## src/rtl/calc_entry_ctrl.sv

```systemverilog
// Keypad-to-ALU sequencing controller: accumulates A, operator and B from key
// pulses, runs one req/gnt/done transaction with the ALU and shows the result.
module calc_entry_ctrl #(
    parameter int WIDTH      = 14,
    parameter int MAX_DIGITS = 4,
    parameter int TIMEOUT    = 255
) (
    input  logic             clk,
    input  logic             rst_n,
    input  logic             key_digit_vld,
    input  logic [3:0]       key_digit,
    input  logic             key_op_vld,
    input  logic [1:0]       key_op,
    input  logic             key_eq,
    input  logic             key_clr,
    output logic             alu_req,
    input  logic             alu_gnt,
    output logic [1:0]       alu_op,
    output logic [WIDTH-1:0] alu_a,
    output logic [WIDTH-1:0] alu_b,
    input  logic             alu_done,
    input  logic [WIDTH-1:0] alu_result,
    input  logic             alu_err,
    output logic [WIDTH-1:0] disp_value,
    output logic             err,
    output logic             busy
);

    localparam int CW = $clog2(MAX_DIGITS + 1);
    localparam int TW = $clog2(TIMEOUT + 1);

    typedef enum logic [2:0] {
        S_ENTER_A = 3'd0,
        S_ENTER_B = 3'd1,
        S_ISSUE   = 3'd2,
        S_WAIT    = 3'd3,
        S_SHOW    = 3'd4,
        S_ERR     = 3'd5
    } state_t;

    state_t           state_q, state_d;
    logic [WIDTH-1:0] alu_a_q, alu_a_d;
    logic [WIDTH-1:0] alu_b_q, alu_b_d;
    logic [1:0]       alu_op_q, alu_op_d;
    logic [CW-1:0]    cnt_q, cnt_d;
    logic [TW-1:0]    tmo_q, tmo_d;
    logic [WIDTH-1:0] disp_q, disp_d;
    logic             req_q, req_d;
    logic             err_q, err_d;
    logic             busy_q, busy_d;

    logic             eq_s, op_s, dig_s, dig_ok_s, dig_room_s;

    // operand*10 + digit, truncated to the operand width
    function automatic logic [WIDTH-1:0] acc_digit(input logic [WIDTH-1:0] v,
                                                   input logic [3:0] d);
        logic [WIDTH+3:0] ext;
        ext = {4'd0, v};
        ext = (ext << 3) + (ext << 1) + {{WIDTH{1'b0}}, d};
        return ext[WIDTH-1:0];
    endfunction

    // Key priority resolution: clr > eq > op > digit
    always_comb begin
        eq_s       = key_eq & ~key_clr;
        op_s       = key_op_vld & ~key_eq & ~key_clr;
        dig_s      = key_digit_vld & ~key_op_vld & ~key_eq & ~key_clr;
        dig_ok_s   = dig_s & (key_digit <= 4'd9);
        dig_room_s = dig_ok_s & (cnt_q < CW'(MAX_DIGITS));
    end

    // State and datapath registers
    always_ff @(posedge clk or negedge rst_n) begin
        if (!rst_n) begin
            state_q  <= S_ENTER_A;
            alu_a_q  <= '0;
            alu_b_q  <= '0;
            alu_op_q <= 2'd0;
            cnt_q    <= '0;
            tmo_q    <= '0;
            disp_q   <= '0;
            req_q    <= 1'b0;
            err_q    <= 1'b0;
            busy_q   <= 1'b0;
        end else begin
            state_q  <= state_d;
            alu_a_q  <= alu_a_d;
            alu_b_q  <= alu_b_d;
            alu_op_q <= alu_op_d;
            cnt_q    <= cnt_d;
            tmo_q    <= tmo_d;
            disp_q   <= disp_d;
            req_q    <= req_d;
            err_q    <= err_d;
            busy_q   <= busy_d;
        end
    end

    // Next-state and operand update
    always_comb begin
        state_d  = state_q;
        alu_a_d  = alu_a_q;
        alu_b_d  = alu_b_q;
        alu_op_d = alu_op_q;
        cnt_d    = cnt_q;
        tmo_d    = tmo_q;
        if (key_clr) begin
            state_d  = S_ENTER_A;
            alu_a_d  = '0;
            alu_b_d  = '0;
            alu_op_d = 2'd0;
            cnt_d    = '0;
            tmo_d    = '0;
        end else begin
            case (state_q)
                S_ENTER_A: begin
                    if (op_s) begin
                        alu_op_d = key_op;
                        alu_b_d  = '0;
                        cnt_d    = '0;
                        state_d  = S_ENTER_B;
                    end else if (dig_room_s) begin
                        alu_a_d = acc_digit(alu_a_q, key_digit);
                        cnt_d   = cnt_q + CW'(1);
                    end else begin
                        state_d = S_ENTER_A;
                    end
                end
                S_ENTER_B: begin
                    if (eq_s) begin
                        state_d = S_ISSUE;
                    end else if (op_s) begin
                        alu_op_d = key_op;
                    end else if (dig_room_s) begin
                        alu_b_d = acc_digit(alu_b_q, key_digit);
                        cnt_d   = cnt_q + CW'(1);
                    end else begin
                        state_d = S_ENTER_B;
                    end
                end
                S_ISSUE: begin
                    if (req_q && alu_gnt) begin
                        tmo_d   = '0;
                        state_d = S_WAIT;
                    end else begin
                        state_d = S_ISSUE;
                    end
                end
                S_WAIT: begin
                    tmo_d = tmo_q + TW'(1);
                    // a done pulse on the final timeout cycle still counts
                    if (alu_done) begin
                        state_d = alu_err ? S_ERR : S_SHOW;
                    end else if (tmo_q == TW'(TIMEOUT - 1)) begin
                        state_d = S_ERR;
                    end else begin
                        state_d = S_WAIT;
                    end
                end
                S_SHOW: begin
                    if (eq_s) begin
                        alu_a_d = disp_q;
                        state_d = S_ISSUE;
                    end else if (op_s) begin
                        alu_a_d  = disp_q;
                        alu_op_d = key_op;
                        alu_b_d  = '0;
                        cnt_d    = '0;
                        state_d  = S_ENTER_B;
                    end else if (dig_ok_s) begin
                        alu_a_d = {{(WIDTH-4){1'b0}}, key_digit};
                        cnt_d   = CW'(1);
                        state_d = S_ENTER_A;
                    end else begin
                        state_d = S_SHOW;
                    end
                end
                S_ERR: begin
                    state_d = S_ERR;
                end
                default: begin
                    state_d = S_ENTER_A;
                end
            endcase
        end
    end

    // Registered output values derived from the next state
    always_comb begin
        req_d  = (state_d == S_ISSUE);
        busy_d = (state_d == S_ISSUE) || (state_d == S_WAIT);
        err_d  = (state_d == S_ERR);
        case (state_d)
            S_ENTER_A: disp_d = alu_a_d;
            S_ENTER_B: disp_d = (cnt_d != {CW{1'b0}}) ? alu_b_d : alu_a_d;
            S_ISSUE:   disp_d = disp_q;
            S_WAIT:    disp_d = disp_q;
            S_SHOW:    disp_d = (state_q == S_WAIT) ? alu_result : disp_q;
            S_ERR:     disp_d = '0;
            default:   disp_d = '0;
        endcase
    end

    assign alu_req    = req_q;
    assign alu_op     = alu_op_q;
    assign alu_a      = alu_a_q;
    assign alu_b      = alu_b_q;
    assign disp_value = disp_q;
    assign err        = err_q;
    assign busy       = busy_q;

endmodule

```

## config.mk

```make
export PLATFORM = ihp-sg13g2
export DESIGN_NAME = calc_entry_ctrl
export DESIGN_NICKNAME = d
export VERILOG_FILES = /design/src/rtl/calc_entry_ctrl.sv
export SDC_FILE = /design/constraint.sdc
export NUM_CORES = 1
export LEC_CHECK = 0
export ABC_AREA = 1
export BUFFER_PORTS_ARGS = -buffer_cell sg13g2_buf_4
export CORE_MARGIN = 25
export CORE_UTILIZATION = 45
export CTS_CLUSTER_DIAMETER = 40
export DETAILED_ROUTE_END_ITERATION = 6
export MAX_ROUTING_LAYER = Metal4
export PLACE_DENSITY = 0.78
export SYNTH_ARGS = -nofsm -noshare
export SYNTH_HDL_FRONTEND = slang
export SYNTH_SLANG_ARGS = --single-unit
```

## constraint.sdc

```tcl
create_clock -name clk -period 2.1 [get_ports clk]
set_input_delay 0.315 -clock clk [delete_from_list [all_inputs] [get_ports clk]]
set_output_delay 0.315 -clock clk [all_outputs]
set_load 0.05 [all_outputs]
```

==> reports/results.tsv, run 1 <==
stage	metric	value	unit
status	outcome	finished, violations left	
status	failing checks	max-fanout violations	
synth	Syn Std Cell Area	0.00788	sq mm
timing	Final setup viols	0	
timing	unrepaired setup endpoints after global routing	yes	
synth	sequential share of the synthesized area	37.3	%
route	Initial DRC Count	362	
cts	CTS tree	done	
setup_path	Most Frequent Cell on Critical Path	nand2_2	
synth	synthesized flop and latch total	60	
pwr	Pwr Density	281	mW/mm^2
route	Routed WL per cell	25.4	um
flow_run	maxcap violations	0	
timing	Worst Tran Pin Value	0.397	ns
timing	crit share post-route	91.4	%
floorplanning	Die Wd	182	um
setup_path	crit path buf inv count	0	
setup_path	critical path peak fanout	8	
setup_path	reg-to-reg setup timing slack	0.18	ns
setup_path	Critical Path AT	2.13	ns
synth	mean post-synth cell area	13.0	sq um
placement	Inst Count DP	699	
synth	Compound-Gate Fraction of Synth Area	17.6	%
floorplanning	tap cells	0	
setup_path	CP peak stage delay	0.24	ns
synth	Netlist cell types	32	
synth	Synth Instances	606	
floorplanning	Rows	34	
synth	simple-gate area share of the yosys netlist	26.4	%
pwr	Seq pwr share	58.9	%
route	total routed wirelength	18.5	mm
cts	CTS buffer count	17	
route	ANT nets after route	0	
setup_path	crit path cell chain	nand2_1 > nand2b_2 > a21oi_2 > nand2_2 > nand2_2 > nand2_2 > nand2_2 > nand2_2 > o21ai_1 > nand2_2 > o21ai_1 > nand2_2 > o21ai_1 > xnor2_1 > nand2_2 > nand2_2 > nand3_1 > a21oi_1	
grt	All-Layer GR Usage	10.6	%
layout	fin area	0.00954	sq mm
grt	global-route wire length before repair	29.6	mm
placement	Placer Congestion	0.648	
floorplanning	Core Area	0.0169	sq mm
synth	XOR/XNOR Fraction of Synth Area	8.47	%
pwr	Cell Int Power	0.00222	W
grt	vias in the first global route	4495	
setup_path	Critical Path Source Type	flip-flop	
synth	Net Count, Synth	635	
timing	max_slew headroom	84.2	%
floorplanning	Die ar.	0.0333	sq mm
floorplanning	# IOs	76	
placement	I/O Buffers	75	
timing	setup TNS	0	ns
cts	CTS Hold Bufs	0	
grt	largest net degree at the start of global routing	17	
floorplanning	Die Y	182	um
layout	Final #Nets	756	
floorplanning	initial core utilization	46.6	%
cts	CTS H-tree depth	4	
timing	f_max	0.521	GHz
cts	Clock Pin Slew Worst Setup and Hold Paths	0.03	ns
placement	detailed placement HPWL	15.1	mm
route	# DRC	0	
setup_path	required time of the critical path	2.31	ns
pwr	worst vdd ir	6.00	mV
timing	Slew Viols, Final	0	
synth	largest family of logic cells by synthesized area	simple AND/OR/NAND/NOR gates	
worst_hold_path	Tightest Hold Check Type	in -> reg	
synth	Synthesis Warnings	1	
layout	layout filler cell count	953	
pwr	combinational share of power	6.8	%
route	Vias	4491	
layout	synth-to-layout area growth	21.0	%
layout	fin cells	729	
setup_path	delay-heaviest family, CP	simple AND/OR/NAND/NOR gates	
synth	top_reg_cell synth	dfrbpq_1	
grt	GRT overflow	0	
grt	initial antenna violation count	0	
route	drt pass-1 iters	4	
layout	share of layout cells above drive strength 1	19.9	%
route	DR vias/cell	6.16	
timing	final clock skew	0.00591	ns
pwr	Leakage	517	nW
layout	antenna diode count	0	
pwr	Clk pwr share	34.3	%
placement	placed inst area	0.00902	sq mm
pwr	NetSw	0.000462	W
timing	Final Hold Fails	0	
setup_path	crit end category	flip-flop	
layout	Finished Core Util	56.4	%
timing	final worst path period need	1.92	ns
cts	clk sinks	60	
pwr	switch share	17.2	%
timing	pins over their fanout limit	1	
synth	mux cell area share after synthesis	0	%
cts	worst skew pair latency	0.33	ns
setup_path	Worst path slowest cell	dfrbpq_2	
setup_path	critical path type	reg -> reg	
cts	CTS max path bufs	2	
cts	root buffer cell	buf_4	
## registers in the layout, summed over array words and instances (netlist names)
register    flops
state_q         2
disp_value     14
alu_a          14
err             1
alu_op          2
busy            1
tmo_q           8
alu_req         1
cnt_q           3
alu_b          14
## per-stage QoR
step,setup WS [ns],hold slack [ns],total power [W]
finish,0.180,0.159,0.00268
global route,-0.0386,0.134,0.00276
CTS,0.0618,0.142,0.00268
global placement,-0.00741,0.285,0.00177
detailed placement,-0.0563,0.295,0.00177
floorplan,0.168,0.272,0.00169
## routing by layer
layer / share of wire [%] / vias to the layer above / wire length (um) / GRT usage (%)
Metal1: - / 2286 / - / -
Metal2: 54 / 2035 / 9920 / 19.8
Metal3: 42 / 170 / 7760 / 11.3
Metal4: 4.5 / 0 / 839 / 0.335
Metal5: 0 / - / 0 / -
## cell type report
class,count,area [sq um],area share (%)
clock buffers,17,392,4.11
flip-flops and latches,60,2950,30.9
multi-input cells,436,4180,43.8
clock inverters,4,21.8,0.228
repair buffers,126,1510,15.8
inverters,86,486,5.10
## cells in the final DEF, fill, tap and decap left out, types with 24 or more instances in the layout
cell      instances
nor2_1           43
inv_1            86
buf_1            41
buf_4            77
nand2_1          92
o21ai_1          39
nand3_1          33
a21oi_1          57
xnor2_1          24
a22oi_1          34
dfrbpq_1         53
## power by group through the flow
stage | Combinational, W | Clock [W] | Sequential (W)
after floorplan | 0.0000770 | 0 | 0.00161
after global placement | 0.000177 | 0 | 0.00159
after detailed placement | 0.000181 | 0 | 0.00159
after CTS | 0.000181 | 0.000922 | 0.00158
after global routing | 0.000200 | 0.000977 | 0.00158
final | 0.000183 | 0.000919 | 0.00158
## cells by family (layout without fill, tap and decap cells)
| logic type | count (synthesis) | in the layout |
|---|---|---|
| flops | 60 | 60 |
| compound gates | 141 | 141 |
| simple gates | 249 | 249 |
| buf+inv | 110 | 233 |
| xor+xnor | 46 | 46 |
## final timing paths
| kind | cells after the start | from | to |
|---|---|---|---|
| max | 18 | alu_a[0] | disp_value[12] |
| min | 3 | key_op[0] | alu_op[0] |
| max reg2reg | 18 | alu_a[0] | disp_value[12] |
| min reg2reg | 2 | alu_op[0] | alu_op[0] |
| max in group asynchronous | 3 | rst_n | alu_b[2] |
| min in group asynchronous | 1 | rst_n | tmo_q[6] |
## tightest hold or removal path: stages
cell     delay, ns
buf_4         0.06
nand3_1       0.04
o21ai_1       0.04
## synthesized netlist by cell type, types with 11 or more instances
library cell  instances  area [sq um]
nor2b_1              11          99.8
a22oi_1              34           369
xor2_1               22           319
nand2_1             100           726
nand2_2              14           152
nand3_1              33           299
nor3_1               13           118
o21ai_1              39           354
xnor2_1              24           348
inv_1                82           446
dfrbpq_1             60          2940
a21oi_1              57           517
nor2_1               44           319
## what timing repair did
action | 4_1_cts | 5_1_grt
endpoints found under the setup margin | 0 | 8
gates resized for setup | 0 | 16
setup buffers | 0 | 9
No activity file was read; power rests on OpenSTA's default activity.
==> run 2: changes to the inputs <==
--- a/config.mk
+++ b/config.mk
@@ -7,7 +7,7 @@
 export LEC_CHECK = 0
 export ABC_AREA = 1
 export BUFFER_PORTS_ARGS = -buffer_cell sg13g2_buf_4
-export CORE_MARGIN = 25
+export CORE_MARGIN = 17
 export CORE_UTILIZATION = 45
 export CTS_CLUSTER_DIAMETER = 40
 export DETAILED_ROUTE_END_ITERATION = 6
==> reports/results.tsv, run 2 (synthesized netlist as in run 1, its figures left out) <==
stage	metric	value	unit	change
route	total routed wirelength	18.3	mm	-1.1%
placement	I/O Buffers	75		unchanged
floorplanning	Rows	34		unchanged
timing	final worst path period need	1.98	ns	+0.0566 ns
setup_path	FF-to-FF Start	alu_a[1]		
cts	worst skew pair latency	0.33	ns	about the same
cts	CTS max path bufs	2		unchanged
pwr	Clk pwr share	34.4	%	about the same
placement	Inst Count DP	699		unchanged
pwr	combinational share of power	6.8	%	about the same
timing	final clock skew	0.00562	ns	-0.000290 ns
setup_path	critical path peak fanout	6		-2
pwr	NetSw	0.000469	W	+1.4%
cts	Clock Pin Slew Worst Setup and Hold Paths	0.03	ns	about the same
layout	synth-to-layout area growth	20.6	%	
grt	vias in the first global route	4393		-2.3%
timing	Final WS setup	0.123	ns	-0.0566 ns
timing	Slew Viols, Final	0		unchanged
pwr	Pwr Density	282	mW/mm^2	+0.51%
timing	Final setup viols	0		unchanged
grt	All-Layer GR Usage	12.6	%	+2.1 points
route	Vias	4509		+0.40%
setup_path	critical path type	reg -> reg		
status	failing checks	max-fanout violations		
route	Metal3 routed WL	7.91	mm	+2.0%
layout	commonest cells after routing, fill and taps aside	nand2_1 (98), inv_1 (86), buf_4 (80)		
cts	CTS H-tree depth	4		unchanged
setup_path	R2R depth	18		unchanged
pwr	Cell Int Power	0.00222	W	about the same
placement	pre-CTS setup slack	-0.00500	ns	+0.0513 ns
timing	setup TNS	0	ns	unchanged
pwr	worst vdd ir	10.3	mV	+72%
timing	max_slew headroom	84.8	%	+0.61 points
timing	f_max	0.506	GHz	-2.9%
layout	share of layout cells above drive strength 1	19.1	%	-0.77 points
setup_path	Critical Path Source Type	flip-flop		
cts	CTS tree	done		
timing	crit share post-route	94.1	%	+2.7 points
grt	initial antenna violation count	0		unchanged
status	outcome	finished, violations left		
route	drt pass-1 iters	4		unchanged
setup_path	required time of the critical path	2.31	ns	about the same
grt	GRT overflow	0		unchanged
layout	fin cells	727		-0.27%
worst_hold_path	Tightest Hold Check Type	in -> reg		
floorplanning	initial core utilization	46.5	%	-0.17 points
placement	detailed placement HPWL	14.5	mm	-4.1%
route	ANT nets after route	0		unchanged
floorplanning	# IOs	76		unchanged
route	DR vias/cell	6.20		+0.68%
pwr	Seq pwr share	58.8	%	about the same
setup_path	crit end category	flip-flop		
timing	unrepaired setup endpoints after global routing	yes		
floorplanning	Die ar.	0.0277	sq mm	-17%
cts	clk sinks	60		unchanged
grt	global-route wire length before repair	29.0	mm	-2.0%
flow_run	maxcap violations	0		unchanged
layout	antenna diode count	0		unchanged
grt	largest net degree at the start of global routing	17		unchanged
setup_path	r2r endpoint	disp_value[12]		
floorplanning	Die Y	166	um	-8.8%
pwr	switch share	17.4	%	+0.21 points
floorplanning	Core Area	0.0170	sq mm	+0.36%
cts	root buffer cell	buf_4		
layout	Final #Nets	754		-0.26%
setup_path	Critical Path Sink	disp_value[12]		
setup_path	reg-to-reg setup timing slack	0.12	ns	-0.06 ns
timing	Worst Tran Pin Value	0.381	ns	-0.0152 ns
placement	Placer Congestion	0.635		-2.1%
route	Metal2 wire length	9.54	mm	-3.8%
timing	pins over their fanout limit	1		unchanged
route	Routed WL per cell	25.2	um	-0.83%
pwr	Leakage	515	nW	-0.43%
cts	CTS buffer count	17		unchanged
route	WL Metal4	856	um	+2.0%
layout	most common cell after layout, fill and taps aside	nand2_1		
timing	Final Hold Fails	0		unchanged
floorplanning	tap cells	0		unchanged
route	# DRC	0		unchanged
setup_path	origin of the worst setup path	alu_a[1]		
setup_path	Critical Path AT	2.19	ns	+0.06 ns
floorplanning	Die Wd	166	um	-8.8%
route	Initial DRC Count	426		+18%
run 2: cell count changes in the layout (fill, tap and decap cells not counted), sizes merged:
| cell | delta |
|---|---|
| buf | -2 |
run 2: through the flow:
stage               instance area [sq um]  power, W  utilization (%)  hold WS (ns)
floorplan                            7880   0.00169                -         0.272
global placement                     9020   0.00177             53.2         0.285
detailed placement                   9020   0.00177             53.2         0.291
CTS                                  9430   0.00269             55.6         0.134
global route                         9510   0.00277             56.1         0.120
finish                               9510   0.00269             56.1         0.150
run 2: worst min path at each step:
stage,cells past startpoint,end,start
floorplan,2,tmo_q[5],tmo_q[5]
global placement,2,tmo_q[5],tmo_q[5]
detailed placement,2,tmo_q[5],tmo_q[5]
CTS,3,alu_op[1],key_op[1]
global route,3,alu_op[1],key_op[1]
finish,3,alu_op[1],key_op[1]
run 2: routing by layer:
metal,vias to the layer above,part of all wire (%),GRT usage [%]
Metal1,2269,-,-
Metal2,2063,52,23.7
Metal3,177,43,13.8
Metal4,0,4.7,0.0985
Metal5,-,0,-
run 2: layout make-up:
class / instances / area, sq um
fillers: 989 / 7460
flip-flops and latches: 60 / 2950
clock inverters: 4 / 21.8
clock buffers: 17 / 392
repair buffers: 124 / 1500
inverters: 86 / 486
multi-input cells: 436 / 4160
run 2: worst max-delay path, stage by stage (launching register included):
cell and delay [ns]:
dfrbpq_1 0.27, xor2_1 0.20, nand2b_2 0.10, a21oi_2 0.09, nand2_2 0.06, nand2_2 0.04, nand2_2 0.06, nand2_2 0.05
nand2_2 0.07, o21ai_1 0.15, nand2_2 0.07, o21ai_1 0.14, nand2_2 0.07, o21ai_1 0.11, xnor2_1 0.12, nand2_2 0.08
nand2_2 0.03, nand3_1 0.07, a21oi_1 0.07
run 2: repair_timing:
action	in CTS	in global routing
setup endpoints to repair	0	13
hold endpoints to repair	0	0
hold buffers	0	0
setup buffers	0	7
resized for setup	0	10
run 2: power groups by stage:
stage	Combinational [W]	Sequential [W]	Clock (W)
after floorplan	0.0000770	0.00161	0
after global placement	0.000175	0.00159	0
after CTS	0.000180	0.00158	0.000937
after global routing	0.000198	0.00158	0.000991
after detailed placement	0.000179	0.00159	0
final	0.000183	0.00158	0.000924
==> run 3: changes to the inputs <==
--- a/config.mk
+++ b/config.mk
@@ -9,10 +9,10 @@
 export BUFFER_PORTS_ARGS = -buffer_cell sg13g2_buf_4
 export CORE_MARGIN = 17
 export CORE_UTILIZATION = 45
-export CTS_CLUSTER_DIAMETER = 40
+export CTS_CLUSTER_DIAMETER = 60
 export DETAILED_ROUTE_END_ITERATION = 6
 export MAX_ROUTING_LAYER = Metal4
-export PLACE_DENSITY = 0.78
+export PLACE_DENSITY_LB_ADDON = 0.08
 export SYNTH_ARGS = -nofsm -noshare
 export SYNTH_HDL_FRONTEND = slang
 export SYNTH_SLANG_ARGS = --single-unit
==> constraint.sdc (replaced) <==
create_clock -name clk -period 2.1 [get_ports clk]
set_input_delay 0.105 -clock clk [delete_from_list [all_inputs] [get_ports clk]]
set_output_delay 0.105 -clock clk [all_outputs]
set_load 0.05 [all_outputs]
==> reports/results.tsv, run 3 (synthesized netlist as in run 1, its figures left out) <==
stage	metric	value	unit	change
status	outcome	finished, violations left		
status	failing checks	max-fanout violations		
timing	Final setup viols	0		unchanged
setup_path	Worst path slowest cell	dfrbpq_2		
setup_path	critical path peak fanout	7		+1
floorplanning	Die Wd	166	um	unchanged
pwr	Leakage	505	nW	-1.9%
layout	most common cell after layout, fill and taps aside	nand2_1		
layout	fin area	0.00978	sq mm	+2.8%
pwr	Cell Int Power	0.00223	W	+0.58%
worst_hold_path	Tightest Hold Check Type	in -> reg		
placement	detailed placement HPWL	14.2	mm	-1.9%
pwr	NetSw	0.000458	W	-2.3%
cts	CTS tree	done		
cts	clk sinks	60		unchanged
grt	All-Layer GR Usage	12.4	%	-0.25 points
timing	pins over their fanout limit	1		unchanged
setup_path	delay-heaviest family, CP	simple AND/OR/NAND/NOR gates		
setup_path	r2r endpoint	disp_value[12]		
layout	area occupied by multi-input gates	0.00419	sq mm	+0.65%
layout	commonest cells after routing, fill and taps aside	nand2_1 (95), inv_1 (86), buf_4 (79)		
timing	final clock skew	0.00936	ns	+0.00374 ns
timing	setup TNS	0	ns	unchanged
pwr	Pwr Density	275	mW/mm^2	-2.7%
grt	global-route wire length before repair	28.4	mm	-2.0%
floorplanning	Rows	34		unchanged
placement	Placer Congestion	0.661		+4.1%
route	total routed wirelength	18.1	mm	-1.1%
setup_path	Critical Path AT	2.23	ns	+0.04 ns
grt	vias in the first global route	4462		+1.6%
cts	Clock Pin Slew Worst Setup and Hold Paths	0.03	ns	about the same
worst_hold_path	Hold Path Stages	3		unchanged
placement	placed inst area	0.00897	sq mm	-0.54%
floorplanning	Core Area	0.0170	sq mm	unchanged
setup_path	crit path buf inv count	0		unchanged
setup_path	crit end category	flip-flop		
layout	Reg area	0.00295	sq mm	about the same
floorplanning	initial core utilization	46.5	%	unchanged
timing	Final WS setup	0.0799	ns	-0.0432 ns
grt	largest net degree at the start of global routing	17		unchanged
setup_path	crit path cell chain	nor2_2 > o21ai_1 > xnor2_1 > nand2_2 > nand2_2 > nand2_2 > nand2_2 > nand2_2 > o21ai_1 > nand2_2 > o21ai_1 > nand2_2 > o21ai_1 > xnor2_1 > nand2_2 > nand2_2 > nand3_1 > a21oi_1		
pwr	Seq pwr share	58.7	%	about the same
layout	synth-to-layout area growth	24.0	%	
placement	Inst Count DP	696		-0.43%
layout	layout filler cell count	964		-2.5%
pwr	worst vdd ir	8.47	mV	-18%
timing	max_slew headroom	87.1	%	+2.3 points
placement	pre-CTS setup slack	0.0712	ns	+0.0762 ns
floorplanning	Die Y	166	um	unchanged
cts	worst skew pair latency	0.33	ns	about the same
layout	fin cells	748		+2.9%
route	DR vias/cell	6.00		-3.3%
cts	root buffer cell	buf_4		
flow_run	maxcap violations	0		unchanged
worst_hold_path	worst hold start	alu_result[5]		
cts	CTS buffer count	17		unchanged
placement	I/O Buffers	75		unchanged
route	Metal2 wire length	9.46	mm	-0.80%
timing	Slew Viols, Final	0		unchanged
grt	GRT overflow	0		unchanged
timing	crit share post-route	96.2	%	+2.1 points
floorplanning	# IOs	76		unchanged
route	drt pass-1 iters	4		unchanged
worst_hold_path	Hold Path Sink	disp_value[5]		
setup_path	Most Frequent Cell on Critical Path	nand2_2		
setup_path	required time of the critical path	2.31	ns	about the same
setup_path	reg-to-reg setup timing slack	0.08	ns	-0.04 ns
pwr	Clk pwr share	33.9	%	-0.5 points
floorplanning	Die ar.	0.0277	sq mm	unchanged
route	# DRC	0		unchanged
timing	Final Hold Fails	0		unchanged
timing	unrepaired setup endpoints after global routing	yes		
setup_path	critical path type	reg -> reg		
route	ANT nets after route	0		unchanged
setup_path	FF-to-FF Start	alu_a[0]		
route	Routed WL per cell	24.2	um	-3.9%
setup_path	CP peak stage delay	0.23	ns	-0.04 ns
layout	Final #Nets	775		+2.8%
pwr	switch share	17.0	%	-0.41 points
layout	antenna diode count	0		unchanged
timing	final worst path period need	2.02	ns	+0.0432 ns
cts	CTS max path bufs	2		unchanged
layout	share of layout cells above drive strength 1	19.1	%	about the same
floorplanning	tap cells	0		unchanged
timing	f_max	0.495	GHz	-2.1%
route	Vias	4488		-0.47%
setup_path	R2R depth	18		unchanged
cts	CTS H-tree depth	4		unchanged
route	Metal3 routed WL	7.96	mm	+0.63%
route	Initial DRC Count	272		-36%
pwr	combinational share of power	7.3	%	+0.5 points
setup_path	Critical Path Source Type	flip-flop		
route	WL Metal4	674	um	-21%
timing	Worst Tran Pin Value	0.325	ns	-0.0568 ns
grt	initial antenna violation count	0		unchanged
## run 3: cell type report
cell class	instances	share of cell area, %
clock buffer	17	4.01
clock inverter	4	0.223
inverter	86	4.97
multi-input combinational	436	42.8
sequential	60	30.2
timing repair buffer	145	17.8
## run 3: worst max-delay path by stage
stage	start	to	slack [ns]	cells past startpoint
finish	alu_a[0]	disp_value[12]	0.08	18
global route	alu_a[0]	disp_value[12]	-0.06	18
CTS	busy	disp_value[7]	0.02	19
detailed placement	busy	disp_value[7]	0.07	19
global placement	busy	disp_value[7]	0.08	19
floorplan	alu_a[0]	disp_value[12]	0.17	19
## run 3: power groups by stage
stage / Sequential (W) / Combinational (W) / Clock [W]
5_1_grt: 0.00158 / 0.000215 / 0.000981
2_1_floorplan: 0.00161 / 0.0000770 / 0
3_3_place_gp: 0.00159 / 0.000175 / 0
4_1_cts: 0.00158 / 0.000190 / 0.000928
3_5_place_dp: 0.00159 / 0.000177 / 0
6_report: 0.00158 / 0.000197 / 0.000912
## run 3: timing repair
item | in CTS | in global routing
hold buffers | 11 | 0
hold endpoints to repair | 15 | 0
setup buffers | 0 | 20
setup endpoints to repair | 0 | 16
resized for setup | 0 | 18
## run 3: per-stage QoR
stage	utilization [%]	total power (W)	hold WS, ns
floorplan	-	0.00169	0.202
global placement	52.9	0.00177	0.275
detailed placement	52.9	0.00177	0.276
CTS	56.4	0.00270	0.0101
global route	57.6	0.00277	0.00150
finish	57.6	0.00269	0.0165
## run 3: tightest hold or removal path, delay by kind of cell
kind / cells / cell delay (ns)
compound gates: 2 / 0.11
buf+inv: 1 / 0.06
## run 3: metal layers
metal   vias up  global-route usage, %  share of wire [%]
Metal3      133                   14.3                 44
Metal1     2317                      -                  -
Metal4        0                      0                3.7
Metal5        -                      -                  0
Metal2     2038                   22.3                 52
